<file path="config.mk">
export PLATFORM = asap7
export DESIGN_NAME = proc_ctrl
export DESIGN_NICKNAME = d
export VERILOG_FILES = /design/src/rtl/proc_pkg.sv /design/src/rtl/dec3to8.sv /design/src/rtl/proc_ctrl.sv
export SDC_FILE = /design/constraint.sdc
export NUM_CORES = 1
export LEC_CHECK = 0
export BUFFER_PORTS_ARGS = -buffer_cell BUFx2_ASAP7_75t_R
export CORE_UTILIZATION = 40
export CORNER = BC
export CTS_CLUSTER_DIAMETER = 25
export DETAILED_ROUTE_END_ITERATION = 10
export PLACE_DENSITY = 0.68
export SETUP_SLACK_MARGIN = 15.0
export SLEW_MARGIN = 20
export SYNTH_ARGS = -nofsm -noshare
export SYNTH_HDL_FRONTEND = slang
export SYNTH_SLANG_ARGS = --single-unit
</file>
<file path="constraint.sdc">
# times in ps, capacitances in fF
create_clock -name Clock -period 267 [get_ports Clock]
set_input_delay 80.1 -clock Clock [delete_from_list [all_inputs] [get_ports Clock]]
set_output_delay 80.1 -clock Clock [all_outputs]
set_load 5 [all_outputs]
</file>
<file path="src/rtl/proc_pkg.sv">
// Shared types and constants for the processor control unit and its decoders.
package proc_pkg;

    localparam int WORD_W = 9;
    localparam int NREG   = 8;

    localparam logic [2:0] OP_MV  = 3'b000;
    localparam logic [2:0] OP_MVI = 3'b001;
    localparam logic [2:0] OP_ADD = 3'b010;
    localparam logic [2:0] OP_SUB = 3'b011;

    typedef enum logic [1:0] {
        T0 = 2'd0,
        T1 = 2'd1,
        T2 = 2'd2,
        T3 = 2'd3
    } state_t;

endpackage

</file>
<file path="src/rtl/dec3to8.sv">
// 3-to-8 one-hot decoder for register selection.
// Purely combinational; no flow control.
module dec3to8 (
    input  logic [2:0] sel,
    output logic [7:0] onehot
);

    always_comb begin
        onehot      = '0;
        onehot[sel] = 1'b1;
    end

endmodule

</file>
<file path="src/rtl/proc_ctrl.sv">
// Multi-cycle control FSM for a simple bus-based processor: fetches into IR on Run in T0.
// Done after 1 cycle (mv, mvi, reserved) or 3 cycles (add, sub); Run is ignored mid-instruction.
module proc_ctrl
    import proc_pkg::*;
(
    input  logic              Clock,
    input  logic              rst,
    input  logic              Run,
    input  logic [WORD_W-1:0] DIN,
    output logic [NREG-1:0]   Rout,
    output logic [NREG-1:0]   Rin,
    output logic              Gout,
    output logic              DINout,
    output logic              Ain,
    output logic              Gin,
    output logic              AddSub,
    output logic              Done
);

    state_t            state_q, state_d;
    logic [WORD_W-1:0] ir_q, ir_d;
    logic [2:0]        op;
    logic [NREG-1:0]   x_oh, y_oh;
    logic              is_alu;

    assign op     = ir_q[8:6];
    assign is_alu = (op == OP_ADD) || (op == OP_SUB);

    dec3to8 u_dec_x (
        .sel    (ir_q[5:3]),
        .onehot (x_oh)
    );

    dec3to8 u_dec_y (
        .sel    (ir_q[2:0]),
        .onehot (y_oh)
    );

    always_ff @(posedge Clock) begin
        state_q <= state_d;
        ir_q    <= ir_d;
    end

    always_comb begin
        state_d = state_q;
        ir_d    = ir_q;
        if (!rst) begin
            state_d = T0;
            ir_d    = '0;
        end else begin
            case (state_q)
                T0: begin
                    if (Run) begin
                        ir_d    = DIN;
                        state_d = T1;
                    end
                end
                T1:      state_d = is_alu ? T2 : T0;
                T2:      state_d = T3;
                T3:      state_d = T0;
                default: state_d = T0;
            endcase
        end
    end

    // Outputs decode only state and IR; reset gates them because datapath
    // enables would otherwise override the datapath's own reset.
    always_comb begin
        Rout   = '0;
        Rin    = '0;
        Gout   = 1'b0;
        DINout = 1'b0;
        Ain    = 1'b0;
        Gin    = 1'b0;
        AddSub = 1'b0;
        Done   = 1'b0;
        if (rst) begin
            case (state_q)
                T1: begin
                    case (op)
                        OP_MV: begin
                            Rout = y_oh;
                            Rin  = x_oh;
                            Done = 1'b1;
                        end
                        OP_MVI: begin
                            DINout = 1'b1;
                            Rin    = x_oh;
                            Done   = 1'b1;
                        end
                        OP_ADD, OP_SUB: begin
                            Rout = x_oh;
                            Ain  = 1'b1;
                        end
                        default: Done = 1'b1;
                    endcase
                end
                T2: begin
                    Rout   = y_oh;
                    Gin    = 1'b1;
                    AddSub = (op == OP_SUB);
                end
                T3: begin
                    Gout = 1'b1;
                    Rin  = x_oh;
                    Done = 1'b1;
                end
                default: ;
            endcase
        end
    end

endmodule
</file>
### Word level (Yosys, flattened, before mapping)

Cells that the tools add are included.

| word-level totals | value |
|---|---|
| ROM bits | 0 |
| latch bits | 0 |
| memories kept | 0 |
| register bits | 11 |
| memory bits (writable) | 0 |

| cells by class | value |
|---|---|
| order comparisons | 4 |
| multiply operators | 0 |
| eq/ne operators | 7 |
| reductions and logical operators | 8 |
| add/subtract/negate cells | 0 |
| shifts and indexed selects | 0 |
| divide/modulo/power cells | 0 |
| muxes and demuxes | 28 |
| bitwise operators | 0 |

Operators with widths:

| kind | count |
|---|---|
| case mux 8 bit (2 select lines) | 3 |
| two-way mux 8 bit | 3 |
| two-way mux 1 bit | 16 |
| less-than comparator 3 x 4 -> 1 bit (second input constant) | 2 |
| case mux 2 bit (4 select lines) | 1 |
| demux 1 bit (select 3 bit) | 2 |
| equality test 3 x 2 -> 1 bit (second input constant) | 2 |
| greater-or-equal comparator 3 x 1 -> 1 bit (second input constant) | 2 |
| equality test 2 bit (second input constant) | 2 |
| two-way mux 2 bit | 2 |
| OR reduction 2 bit | 2 |
| equality test 3 x 1 -> 1 bit (second input constant) | 1 |
| logical NOT 3 bit | 1 |
| equality test 2 x 1 -> 1 bit (second input constant) | 1 |
| logical AND 1 bit | 2 |
| logical NOT 2 bit | 1 |
| inequality test 2 bit (second input constant) | 1 |
| case mux 1 bit (2 select lines) | 1 |
| AND reduction 2 bit | 1 |
| logical OR 1 bit | 1 |

### Depth between registers and ports, before layout

Gate-level depths: netlist (run 1).

| logic depth | value |
|---|---|
| depth in word-level cells | 7 |
| depth in mapped cells | 6 |
| depth with buffers taken out | 4 |

### Modules after synthesis

A second synthesis (run 1) with hierarchy kept.

| second synthesis, totals | value |
|---|---|
| cells, all modules | 118 |
| area, all modules | 14.711 µm² |

Modules (own cells, without submodules):

| module | sequential area each (µm²) | area an instance (µm²) | instances | cells an instance |
|---|---|---|---|---|
| proc_ctrl | 3.208 | 12.437 | 1 | 94 |
| dec3to8 | 0.000 | 1.137 | 2 | 12 |

### Worst setup path after synthesis (run 1)

OpenSTA, ideal clock, no wires.

| path | value |
|---|---|
| kind | input to output |
| from | in rst |
| to | out Rout[4] |
| slack | 2.3 ps |
| data required time | 186.9 ps |
| cell stages on the path | 4 |
| data arrival time | 184.6 ps |
| path buffers | 1 |
| cell sequence | BUFx3 AND4x2 AND2x2 AO32x1 |

| between the ends | value |
|---|---|
| word-level cells in the longest chain between the ends | 1 |

Ends and longest elaborated chain:

| what | RTL line | source |
|---|---|---|
| start, declared | proc_ctrl.sv:7 | `input logic rst,` |
| two-way mux 8 bit | proc_ctrl.sv:77 | `if (rst) begin` |
| end, declared | proc_ctrl.sv:10 | `output logic [NREG-1:0] Rout,` |

Every way passes these cells.

### Worst setup path in the final report (run 1)

| path | value |
|---|---|
| from | reg ir_q[8] |
| to | out Rout[4] |

| between the ends | value |
|---|---|
| word-level cells in the longest chain between the ends | 5 |
| elaborated cells between the ends (all ways) | 7 |
| those cells by class | 2 x eq/ne; 3 x mux; 2 x reduce/logical |

Ends and longest elaborated chain:

| what | RTL line | source |
|---|---|---|
| start, declared | proc_ctrl.sv:21 | `logic [WORD_W-1:0] ir_q, ir_d;` |
| start signal, assigned | proc_ctrl.sv:41 | `ir_q <= ir_d;` |
| equality test 3 x 2 -> 1 bit | proc_ctrl.sv:80 | `case (op)` |
| OR reduction 2 bit | proc_ctrl.sv:80 |  |
| case mux 8 bit (2 select lines) (*) | proc_ctrl.sv:80 |  |
| case mux 8 bit (2 select lines) (*) | proc_ctrl.sv:78 | `case (state_q)` |
| two-way mux 8 bit (*) | proc_ctrl.sv:77 |  |

Mark *: on every way between the ends. The rest lies on a longest branch, timed or not.

==> Flow_metrics.wiki, run 1 <==
{| class="wikitable"
! Metric !! Value
|-
| IR drop worst, VDD || 3161 µV
|-
| Number of cells produced by synthesis || just over 90
|-
| Growth of design area from synthesis to finish || 52.39%
|-
| Share of cells above drive strength 1 || 0.6567
|-
| Overall overflow remaining after global route || 0
|-
| Count of yosys warnings during synthesis || 1
|-
| Register-to-register path setup slack || 72 ps
|-
| Die Outline Area || 51.48 µm²
|-
| Family of cells with the greatest summed delay on the critical path || flip-flops
|-
| Slew @ Worst Pin || about 110 ps
|-
| Vias per cell || 5.894
|-
| Layout filler cell count || 153
|-
| Power density over the cells || 9992 nW/µm²
|-
| Number of cell instances on the worst register-to-register path || 6
|-
| All-Layer GR Usage || 0.06129
|-
| Max-slew headroom || 0.6680
|-
| Hold Path Stages || 2
|-
| Post-synthesis sequential element count || 11
|-
| Via total after detailed routing || 1002
|-
| First-pass GRT wire length || approximately 410 µm
|-
| Die X-Extent || a little over 7 µm
|-
| Starting density of the core || 0.4298
|-
| Final count of negative-setup-slack endpoints || 0
|-
| Kind of start point of the critical path || register
|-
| Data required time at the worst endpoint || between 150 and 200 ps
|-
| Clock-pin slew reported for the worst setup and hold paths after clock tree synthesis || about 16 ps
|-
| Filler-free cell count of the finished design || 170
|-
| Height of the die || between 7 and 8 µm
|-
| CP max FO || 8
|-
| Total power || 0.1632 mW
|-
| Buffer levels on the longest clock path || 2
|-
| H-tree level count || 1
|-
| Worst path slowest cell || DFFHQNx2_ASAP7_75t_R
|-
| DRC Markers || 0
|-
| Synthesized netlist net count || 103
|-
| Dpl cells || 156
|-
| Vias in the first global route || approximately 1000
|-
| Distinct cell type count after synthesis || 21
|-
| Dpl hpwl || 188.8 µm
|-
| MaxCap Viol Count || 0
|-
| Antenna viol nets, final || 0
|-
| Total Nets Final || 147
|-
| Status || finished clean
|-
| Insertion delay to the later sink of the worst-skew pair || 30 ps
|-
| Sum of routed wire length over all layers || around 250 µm
|-
| Setup repair after global routing missed its margin || yes
|-
| Routability Congestion || 0.4706
|-
| CTS tree || built
|-
| Final count of hold timing violations || 0
|-
| Min-Delay Path Class || reg2reg
|-
| Clk Tree Root Cell || BUFx2_ASAP7_75t_R
|-
| Count of buffering cells on the critical path with inverters included || 1
|-
| Antenna cell count || 0
|-
| Cell area after synthesis || 10.72 µm²
|-
| Final cycle utilization of the critical path || 0.9704
|-
| CP endpoint kind || output pin
|-
| Buffers on Ports || 33
|-
| Total I/O pin count || 34
|-
| Iteration-0 DRC count of the detailed router || 16
|-
| Proportion of synthesized chip area in sequential cells || 0.2993
|-
| Series of cell instances along the critical path || AND5x2, OA21x2, AO32x2, BUFx6f
|-
| WL per Instance || approximately 1.5 µm
|-
| P_leak || 11.91 nW
|-
| Number of cells on the critical path || 4
|-
| Floorplan Core Area || roughly 25 µm²
|-
| Setup tns final || 0 ps
|-
| Post-synthesis average cell area || 0.1178 µm²
|-
| Slowest stage delay, CP || 56 ps
|-
| Final Max Tran Viols || 0
|-
| Tmin final || between 200 and 300 ps
|-
| Class of the most critical setup path || reg2out
|-
| Achievable clock frequency || 3.860 GHz
|-
| Number of CTS-inserted buffers || 3
|-
| Rows || 18
|-
| Skew final || 1.894 ps
|-
| Number of clock sinks seen by CTS || 11
|-
| Largest net degree at the start of global routing || 19
|-
| Arrival time reported for the critical path endpoint || 179 ps
|-
| Router iterations before antenna repair || 2
|}
==> final timing paths <==
path               from       to
max             ir_q[8]  Rout[4]
min             ir_q[0]  ir_q[0]
max reg2reg  state_q[0]  ir_q[2]
min reg2reg     ir_q[0]  ir_q[0]
==> worst register-to-register path, stage delays in order, from the launching register on <==
cell                  delay, ps
DFFHQNx2_ASAP7_75t_R         50
INVx2_ASAP7_75t_R            11
BUFx3_ASAP7_75t_R            14
BUFx3_ASAP7_75t_R            12
OR3x1_ASAP7_75t_R            57
NAND2x1_ASAP7_75t_R          21
OA211x2_ASAP7_75t_R          22
==> final cells by class <==
class	instances	area [µm²]	share of cell area
tap	36	1.050	0.06429
clock buffer	4	0.2916	0.01786
inverter	11	0.5395	0.03304
timing repair buffer	46	4.549	0.2786
sequential	11	3.266	0.2000
multi-input combinational	62	6.634	0.4063
==> logic make-up after synthesis <==
group / count (synthesis) / synth area share
AOI/OAI and AO/OA: 24 / 0.2503
buffers and inverters: 18 / 0.1252
DFF: 11 / 0.2993
and+or+nand+nor: 38 / 0.3252
==> power by group <==
group / internal, mW / switching, mW / leakage (nW)
Combinational: 0.0249 / 0.0201 / 9.80
Clock: 0.0199 / 0.0207 / 0.174
Sequential: 0.0687 / 0.00892 / 1.94
Total: 0.113 / 0.0498 / 11.9
==> stage by stage <==
step           area [µm²]  hold WS, ps  utilization  setup WS (ps)
2_1_floorplan       11.05        57.19            -          16.22
3_3_place_gp        13.85        59.75       0.5556         0.7881
3_5_place_dp        13.85        59.55       0.5556         0.3630
4_1_cts             15.95        60.93       0.6398          9.316
5_1_grt             16.33        62.34       0.6550          2.780
6_report            16.33        60.87       0.6550          7.902
==> cells in the final DEF (no fill, tap or decap), drive strengths merged <==
master and n:
NOR2 2, AO21 2, INV 11, AND4 2, AO32 7, OA211 11
OA21 4, BUF 50, AND5 2, OR3 1, AND3 15, AND2 6
NAND2 10, DFFHQN 11
==> sequential cells by signal, summed over array words and instances (netlist names) <==
name	count
ir_q	9
state_q	2
==> cells in the mapped netlist <==
library cell | count | area (µm²)
AND2x2_ASAP7_75t_R | 5 | 0.4374
AND2x4_ASAP7_75t_R | 1 | 0.1458
AND3x1_ASAP7_75t_R | 15 | 1.312
AND4x1_ASAP7_75t_R | 1 | 0.1021
AND4x2_ASAP7_75t_R | 1 | 0.1166
AND5x1_ASAP7_75t_R | 2 | 0.2333
AO21x1_ASAP7_75t_R | 2 | 0.1750
AO32x1_ASAP7_75t_R | 7 | 0.8165
BUFx12f_ASAP7_75t_R | 1 | 0.2624
BUFx2_ASAP7_75t_R | 3 | 0.2187
BUFx3_ASAP7_75t_R | 2 | 0.1750
BUFx6f_ASAP7_75t_R | 1 | 0.1458
DFFHQNx1_ASAP7_75t_R | 11 | 3.208
INVx1_ASAP7_75t_R | 9 | 0.3937
INVx2_ASAP7_75t_R | 1 | 0.05832
INVx4_ASAP7_75t_R | 1 | 0.08748
NAND2x1_ASAP7_75t_R | 10 | 0.8748
NOR2x1_ASAP7_75t_R | 2 | 0.1750
OA211x2_ASAP7_75t_R | 11 | 1.283
OA21x2_ASAP7_75t_R | 4 | 0.4082
OR3x1_ASAP7_75t_R | 1 | 0.08748
==> repair_timing <==
item | CTS | global route
setup buffers | 7 | 3
pin swaps | 4 | 1
cloned | 0 | 0
hold buffers | 0 | 0
resized for setup | 40 | 2
setup endpoints to repair | 17 | 16
==> per-layer routing <==
layer  routed length (µm)  global-route usage  up-vias
M3                    114              0.1252       61
M4                     25             0.02564       18
M1                      -                   -      415
M2                     94              0.1155      508
M5                     13             0.03381        0
M7                      0                   0        -
M6                      0                   0        0
(Power assumes the default switching activity.)
==> run 2: changes to the inputs <==
--- a/config.mk
+++ b/config.mk
@@ -6,6 +6,7 @@
 export NUM_CORES = 1
 export LEC_CHECK = 0
 export BUFFER_PORTS_ARGS = -buffer_cell BUFx2_ASAP7_75t_R
+export CORE_MARGIN = 1
 export CORE_UTILIZATION = 40
 export CORNER = BC
 export CTS_CLUSTER_DIAMETER = 25
==> constraint.sdc (replaced) <==
# times in ps, capacitances in fF
create_clock -name Clock -period 267 [get_ports Clock]
set_input_delay 80.1 -clock Clock [delete_from_list [all_inputs] [get_ports Clock]]
set_output_delay 80.1 -clock Clock [all_outputs]
set_load 2 [all_outputs]
==> Flow_metrics.wiki, run 2 (synthesized netlist as in run 1, its figures left out) <==
{| class="wikitable"
! Metric !! Value
|-
| Achievable clock frequency || 3.906 GHz (+1.2%)
|-
| Class of the most critical setup path || in2out
|-
| WL per Instance || 1.460 µm (about the same)
|-
| Via total after detailed routing || 961 (-4.1%)
|-
| Antenna viol nets, final || 0 (unchanged)
|-
| Filler-free cell count of the finished design || 163 (-4.1%)
|-
| Grt M3 use || 0.1050 (-0.02013)
|-
| Buffer levels on the longest clock path || 2 (unchanged)
|-
| Net switching power || 0.04763 mW (-4.3%)
|-
| Number of clock sinks seen by CTS || 11 (unchanged)
|-
| Comb pwr share || 0.244 (-0.032)
|-
| Max-slew headroom || 0.6618 (-0.006243)
|-
| Total routed wire length on the M2 layer || 95 µm (+1.1%)
|-
| Portion of total power attributed to the clock network || 0.261 (+0.012)
|-
| Floorplan Core Area || 24.93 µm² (unchanged)
|-
| Internal power || 0.1091 mW (-3.8%)
|-
| Growth of design area from synthesis to finish || 39.19%
|-
| Setup repair after global routing missed its margin || yes
|-
| H-tree level count || 1 (unchanged)
|-
| Final count of hold timing violations || 0 (unchanged)
|-
| Number of CTS-inserted buffers || 3 (unchanged)
|-
| Share of cells above drive strength 1 || 0.5827 (-0.07404)
|-
| Iteration-0 DRC count of the detailed router || 45 (+29)
|-
| Skew final || 1.017 ps (-0.8770 ps)
|-
| Number of buffers inserted for hold repair after clock tree synthesis || 0 (unchanged)
|-
| M3 Routed Length || 105 µm (-7.9%)
|-
| Dpl cells || 154 (-1.3%)
|-
| Rows || 18 (unchanged)
|-
| Clock-pin slew reported for the worst setup and hold paths after clock tree synthesis || 15 ps (about the same)
|-
| Largest net degree at the start of global routing || 19 (unchanged)
|-
| Sum of routed wire length over all layers || 238 µm (-4.0%)
|-
| Status || finished clean
|-
| CP max FO || 11 (+3)
|-
| P_leak || 10.05 nW (-16%)
|-
| DRC Markers || 0 (unchanged)
|-
| Overall overflow remaining after global route || 0 (unchanged)
|-
| Total I/O pin count || 34 (unchanged)
|-
| Height of the die || 7.175 µm (unchanged)
|-
| Kind of start point of the critical path || input pin
|-
| Min-Delay Path Class || reg2reg
|-
| Crit path setup slack, layout || 10.97 ps (+3.070 ps)
|-
| Die X-Extent || 7.175 µm (unchanged)
|-
| Starting density of the core || 0.4298 (unchanged)
|-
| Vias in the first global route || 898 (-11%)
|-
| Tmin final || 256.0 ps (-3.070 ps)
|-
| Insertion delay to the later sink of the worst-skew pair || 29 ps (about the same)
|-
| Largest registers || ir_q (9), state_q (2)
|-
| Commonest non-fill, non-tap cells in the layout || 28 x BUFx2_ASAP7_75t_R, 13 x AND3x1_ASAP7_75t_R, 13 x BUFx3_ASAP7_75t_R
|-
| Most frequent standard cell in the layout excluding fill and tap cells || BUFx2_ASAP7_75t_R
|-
| Clk Tree Root Cell || BUFx2_ASAP7_75t_R
|-
| Final Max Tran Viols || 0 (unchanged)
|-
| Max FFs per register || 9 (unchanged)
|-
| Largest Register || ir_q
|-
| M4 wire length || 26 µm (+4.0%)
|-
| Dpl hpwl || 181.2 µm (-4.0%)
|-
| Power density over the cells || 10510 nW/µm² (+5.2%)
|-
| MaxCap Viol Count || 0 (unchanged)
|-
| Post-placement setup slack || 0.9676 ps (+0.6046 ps)
|-
| Total Nets Final || 140 (-4.8%)
|-
| M2 global-route usage || 0.1333 (+0.01781)
|-
| Data required time at the worst endpoint || 187 ps (about the same)
|-
| CP endpoint kind || output pin
|-
| Router iterations before antenna repair || 3 (+1)
|-
| All-Layer GR Usage || 0.05878 (-0.002505)
|-
| Routability Congestion || 0.4895 (+4.0%)
|-
| First-pass GRT wire length || 397 µm (-2.7%)
|-
| Arrival time reported for the critical path endpoint || 176 ps (-3 ps)
|-
| Setup tns final || 0 ps (unchanged)
|-
| Proportion of total power due to net switching || 0.3039 (-0.001181)
|-
| Vias per cell || 5.896 (about the same)
|-
| GR peak layer || M2
|-
| Register-to-register path setup slack || 70 ps (-2 ps)
|-
| IR drop worst, VDD || 3017 µV (-4.6%)
|-
| Die Outline Area || 51.48 µm² (unchanged)
|-
| CTS tree || built
|-
| Part of the power in registers || 0.495 (+0.019)
|-
| Final count of negative-setup-slack endpoints || 0 (unchanged)
|-
| GR Layer Usage M4 || 0.02151 (-0.004136)
|-
| Final cycle utilization of the critical path || 0.9589 (-0.01150)
|-
| Slew @ Worst Pin || 108.2 ps (+1.998 ps)
|-
| Hold Worst Slack || 60.43 ps (-0.4435 ps)
|-
| Antenna cell count || 0 (unchanged)
|-
| Buffers on Ports || 33 (unchanged)
|}
run 2: worst max-delay path, stage by stage:
cell and delay [ps]:
BUFx6f_ASAP7_75t_R 12, AND4x2_ASAP7_75t_R 31, AND2x4_ASAP7_75t_R 17, AO32x1_ASAP7_75t_R 19
BUFx3_ASAP7_75t_R 14
run 2: layout make-up:
cell class                 instances  area [µm²]
timing repair buffer              39       3.178
fill                             160       10.02
clock buffer                       4      0.2916
tap                               36       1.050
sequential                        11       3.266
inverter                          11      0.5395
multi-input combinational         62       6.590
run 2: timing repair:
item                                    4_1_cts  5_1_grt
gates cloned                                  0        0
pin swaps                                     8        2
endpoints found under the setup margin       17       17
setup buffers                                 3        2
gates resized for setup                      17        6
run 2: power groups by stage:
stage / logic, mW / registers (mW) / clock network (mW)
2_1_floorplan: 0.0337 / 0.0749 / 0
3_3_place_gp: 0.0323 / 0.0790 / 0
3_5_place_dp: 0.0326 / 0.0791 / 0
4_1_cts: 0.0363 / 0.0775 / 0.0414
5_1_grt: 0.0400 / 0.0782 / 0.0422
6_report: 0.0382 / 0.0776 / 0.0409
run 2: final timing paths:
kind,start,end,cells after the start
worst max-delay path,rst,Rout[1],5
worst min-delay path,ir_q[1],ir_q[1],2
worst max register to register,state_q[0],ir_q[2],6
worst min register to register,ir_q[1],ir_q[1],2
run 2: metal layers:
| layer | up-vias | share of wire |
|---|---|---|
| M4 | 16 | 0.11 |
| M5 | 0 | 0.046 |
| M1 | 401 | - |
| M6 | 0 | 0 |
| M3 | 57 | 0.44 |
| M2 | 487 | 0.40 |
| M7 | - | 0 |
run 2: stage by stage:
step,utilization,total power [mW],area [µm²]
floorplan,-,0.1086,10.72
global placement,0.5398,0.1113,13.46
detailed placement,0.5398,0.1117,13.46
CTS,0.5813,0.1551,14.49
global route,0.5982,0.1605,14.92
finish,0.5982,0.1567,14.92
==> run 3: changes to the inputs <==
--- a/config.mk
+++ b/config.mk
@@ -5,13 +5,14 @@
 export SDC_FILE = /design/constraint.sdc
 export NUM_CORES = 1
 export LEC_CHECK = 0
+export ABC_AREA = 1
 export BUFFER_PORTS_ARGS = -buffer_cell BUFx2_ASAP7_75t_R
 export CORE_MARGIN = 1
-export CORE_UTILIZATION = 40
+export CORE_UTILIZATION = 53
 export CORNER = BC
 export CTS_CLUSTER_DIAMETER = 25
 export DETAILED_ROUTE_END_ITERATION = 10
-export PLACE_DENSITY = 0.68
+export PLACE_DENSITY = 0.83
 export SETUP_SLACK_MARGIN = 15.0
 export SLEW_MARGIN = 20
 export SYNTH_ARGS = -nofsm -noshare
==> Flow_metrics.wiki, run 3 <==
{| class="wikitable"
! Metric !! Value
|-
| First-pass GRT wire length || 431 µm (+8.6%)
|-
| M3 Routed Length || 125 µm (+19%)
|-
| Router iterations before antenna repair || 2 (-1)
|-
| Final std cell area, no fill || 17.74 µm² (+19%)
|-
| Post-placement setup slack || 6.269 ps (+5.301 ps)
|-
| Count of yosys warnings during synthesis || 1 (unchanged)
|-
| Number of cells produced by synthesis || 117 (+29%)
|-
| Number of buffers inserted for hold repair after clock tree synthesis || 0 (unchanged)
|-
| CP max FO || 8 (-3)
|-
| Layout filler cell count || 135 (-16%)
|-
| Post-synthesis average cell area || 0.1159 µm² (-1.6%)
|-
| Via total after detailed routing || 1128 (+17%)
|-
| Portion of total power attributed to the clock network || 0.236 (-0.025)
|-
| Rows || 18 (unchanged)
|-
| Vias in the first global route || 1072 (+19%)
|-
| IR drop worst, VDD || 3570 µV (+18%)
|-
| Vias per cell || 5.814 (-1.4%)
|-
| Class of the most critical setup path || in2out
|-
| P_leak || 11.45 nW (+14%)
|-
| Starting density of the core || 0.5555 (+0.1257)
|-
| Net switching power || 0.05992 mW (+26%)
|-
| Total Nets Final || 171 (+22%)
|-
| M4 wire length || 26 µm (unchanged)
|-
| Tmin final || 251.5 ps (-4.566 ps)
|-
| Buffer levels on the longest clock path || 2 (unchanged)
|-
| DRC Markers || 0 (unchanged)
|-
| Clock-pin slew reported for the worst setup and hold paths after clock tree synthesis || 15 ps (about the same)
|-
| Antenna viol nets, final || 0 (unchanged)
|-
| Part of the power in registers || 0.440 (-0.055)
|-
| Number of CTS-inserted buffers || 3 (unchanged)
|-
| Area share of the largest cell type after synthesis || 0.2366 (-0.06276)
|-
| Final Max Tran Viols || 0 (unchanged)
|-
| Most frequent standard cell in the layout excluding fill and tap cells || BUFx2_ASAP7_75t_R
|-
| Achievable clock frequency || 3.977 GHz (+1.8%)
|-
| Total routed wire length on the M2 layer || 92 µm (-3.2%)
|-
| Antenna cell count || 0 (unchanged)
|-
| Min-Delay Path Class || reg2reg
|-
| Share of cells above drive strength 1 || 0.4367 (-0.1460)
|-
| Largest Register || ir_q
|-
| Hold Worst Slack || 51.97 ps (-8.464 ps)
|-
| Overall overflow remaining after global route || 0 (unchanged)
|-
| Max FFs per register || 9 (unchanged)
|-
| Die X-Extent || 7.058 µm (-1.6%)
|-
| Data required time at the worst endpoint || 187 ps (about the same)
|-
| Slew @ Worst Pin || 44.73 ps (-63.50 ps)
|-
| Height of the die || 7.058 µm (-1.6%)
|-
| Proportion of synthesized chip area in sequential cells || 0.2366 (-0.06276)
|-
| Largest net degree at the start of global routing || 19 (unchanged)
|-
| Dominant register cell in the synthesized netlist || DFFHQNx1_ASAP7_75t_R
|-
| Skew final || 1.294 ps (+0.2773 ps)
|-
| Async set or reset register ratio after synthesis || 0 (unchanged)
|-
| H-tree level count || 1 (unchanged)
|-
| Top area cells in the synthesized netlist || DFFHQNx1_ASAP7_75t_R 24%, OAI21x1_ASAP7_75t_R 15%, AOI21x1_ASAP7_75t_R 9.5%
|-
| Synthesized netlist net count || 129 (+25%)
|-
| Crit path setup slack, layout || 15.54 ps (+4.566 ps)
|-
| Growth of design area from synthesis to finish || 30.86%
|-
| Commonest non-fill, non-tap cells in the layout || 32 x BUFx2_ASAP7_75t_R, 19 x INVx1_ASAP7_75t_R, 17 x OAI21x1_ASAP7_75t_R
|-
| Cell with the most instances after synthesis || INVx1_ASAP7_75t_R
|-
| DP Area || 16.34 µm² (+21%)
|-
| Setup repair after global routing missed its margin || yes
|-
| Setup tns final || 0 ps (unchanged)
|-
| Distinct cell type count after synthesis || 24 (+14%)
|-
| Total I/O pin count || 34 (unchanged)
|-
| Die Outline Area || 49.82 µm² (-3.2%)
|-
| Number of clock sinks seen by CTS || 11 (unchanged)
|-
| Insertion delay to the later sink of the worst-skew pair || 29 ps (about the same)
|-
| Power density over the cells || 9588 nW/µm² (-8.8%)
|-
| Buffers on Ports || 33 (unchanged)
|-
| Top cells by instance count after synthesis || 19 x INVx1_ASAP7_75t_R, 17 x OAI21x1_ASAP7_75t_R, 11 x AOI21x1_ASAP7_75t_R, 11 x DFFHQNx1_ASAP7_75t_R
|-
| All-Layer GR Usage || 0.06510 (+0.006322)
|-
| Comb pwr share || 0.323 (+0.079)
|-
| Proportion of total power due to net switching || 0.3522 (+0.04830)
|-
| Floorplan Core Area || 24.41 µm² (-2.1%)
|-
| WL per Instance || 1.335 µm (-8.6%)
|-
| Sum of routed wire length over all layers || 259 µm (+8.8%)
|-
| Cell area after synthesis || 13.56 µm² (+27%)
|-
| Iteration-0 DRC count of the detailed router || 20 (-56%)
|-
| Internal power || 0.1102 mW (+1.0%)
|-
| Max-slew headroom || 0.8602 (+0.1984)
|-
| Clk Tree Root Cell || BUFx2_ASAP7_75t_R
|-
| Final count of negative-setup-slack endpoints || 0 (unchanged)
|-
| Leading area contributor after synthesis || DFFHQNx1_ASAP7_75t_R
|-
| Arrival time reported for the critical path endpoint || 171 ps (-5 ps)
|-
| CTS tree || built
|-
| CP endpoint kind || output pin
|-
| Kind of start point of the critical path || input pin
|-
| Uppermost layer routed || M5
|-
| Status || finished clean
|-
| Dpl hpwl || 211.6 µm (+17%)
|-
| Final cycle utilization of the critical path || 0.9418 (-0.01710)
|-
| Routability Congestion || 0.4651 (-5.0%)
|-
| Post-synthesis sequential element count || 11 (unchanged)
|-
| MaxCap Viol Count || 0 (unchanged)
|-
| Largest registers || ir_q (9), state_q (2)
|-
| Final count of hold timing violations || 0 (unchanged)
|}
==> run 3: changes by cell type after synthesis, sizes merged, moves of 2 or more <==
cell / delta
BUF: -2
NOR2: +3
AOI21: +11
INV: +12
OA211: -10
OAI21: +17
OR4: +7
AO32: -7
OA21: -3
AND5: -2
AND2: +2
AND3: -4
==> run 3: repair_timing <==
action                                  4_1_cts  5_1_grt
endpoints found under the setup margin       18        7
setup buffers                                 4        2
pin swaps                                     1        3
resized for setup                            11        4
hold endpoints to repair                      0        0
gates cloned                                  1        0
==> run 3: power by group through the flow <==
stage	Clock (mW)	Combinational [mW]	Sequential, mW
final	0.0402	0.0550	0.0749
after global routing	0.0429	0.0573	0.0752
after CTS	0.0408	0.0533	0.0746
after detailed placement	0	0.0483	0.0767
after global placement	0	0.0477	0.0765
after floorplan	0	0.0469	0.0750
==> run 3: kinds of logic (layout without fill, tap and decap cells) <==
| family | Yosys count | count (layout) | share of synthesized area |
|---|---|---|---|
| AO/OA/AOI/OAI | 32 | 32 | 0.2699 |
| buffers and inverters | 28 | 68 | 0.1462 |
| flip-flops | 11 | 11 | 0.2366 |
| AND/OR/NAND/NOR | 46 | 47 | 0.3473 |
==> run 3: metrics by stage <==
stage               instances  power [mW]    util
floorplan                 117      0.1219       -
global placement          183      0.1242  0.6697
detailed placement        183      0.1250  0.6697
CTS                       192      0.1687  0.7157
global route              194      0.1754  0.7270
finish                    194      0.1701  0.7270
==> run 3: layout make-up <==
| class | instances | area, µm² | share of cell area |
|---|---|---|---|
| clock buffer | 4 | 0.2916 | 0.01643 |
| inverter | 23 | 1.108 | 0.06245 |
| multi-input combinational | 79 | 8.573 | 0.4832 |
| sequential | 11 | 3.251 | 0.1832 |
| tap | 36 | 1.050 | 0.05916 |
| timing repair buffer | 41 | 3.470 | 0.1956 |
==> run 3: worst max-delay path, stage by stage <==
cell and delay (ps):
BUFx4f_ASAP7_75t_R 13, INVx3_ASAP7_75t_R 8, BUFx6f_ASAP7_75t_R 16, OR4x1_ASAP7_75t_R 27
OAI21x1_ASAP7_75t_R 9, BUFx2_ASAP7_75t_R 16
==> run 3: worst paths after layout <==
path	start	to	slack [ps]	cells past startpoint
max	rst	Rout[4]	16	6
min	ir_q[6]	ir_q[6]	52	3
max reg2reg	state_q[0]	ir_q[3]	122	4
min reg2reg	ir_q[6]	ir_q[6]	52	3
==> run 3: routing by layer <==
layer	track usage	up-vias
M7	0	-
M3	0.1263	77
M4	0.02504	27
M5	0.03328	0
M6	0	0
M2	0.1351	557
M1	-	467
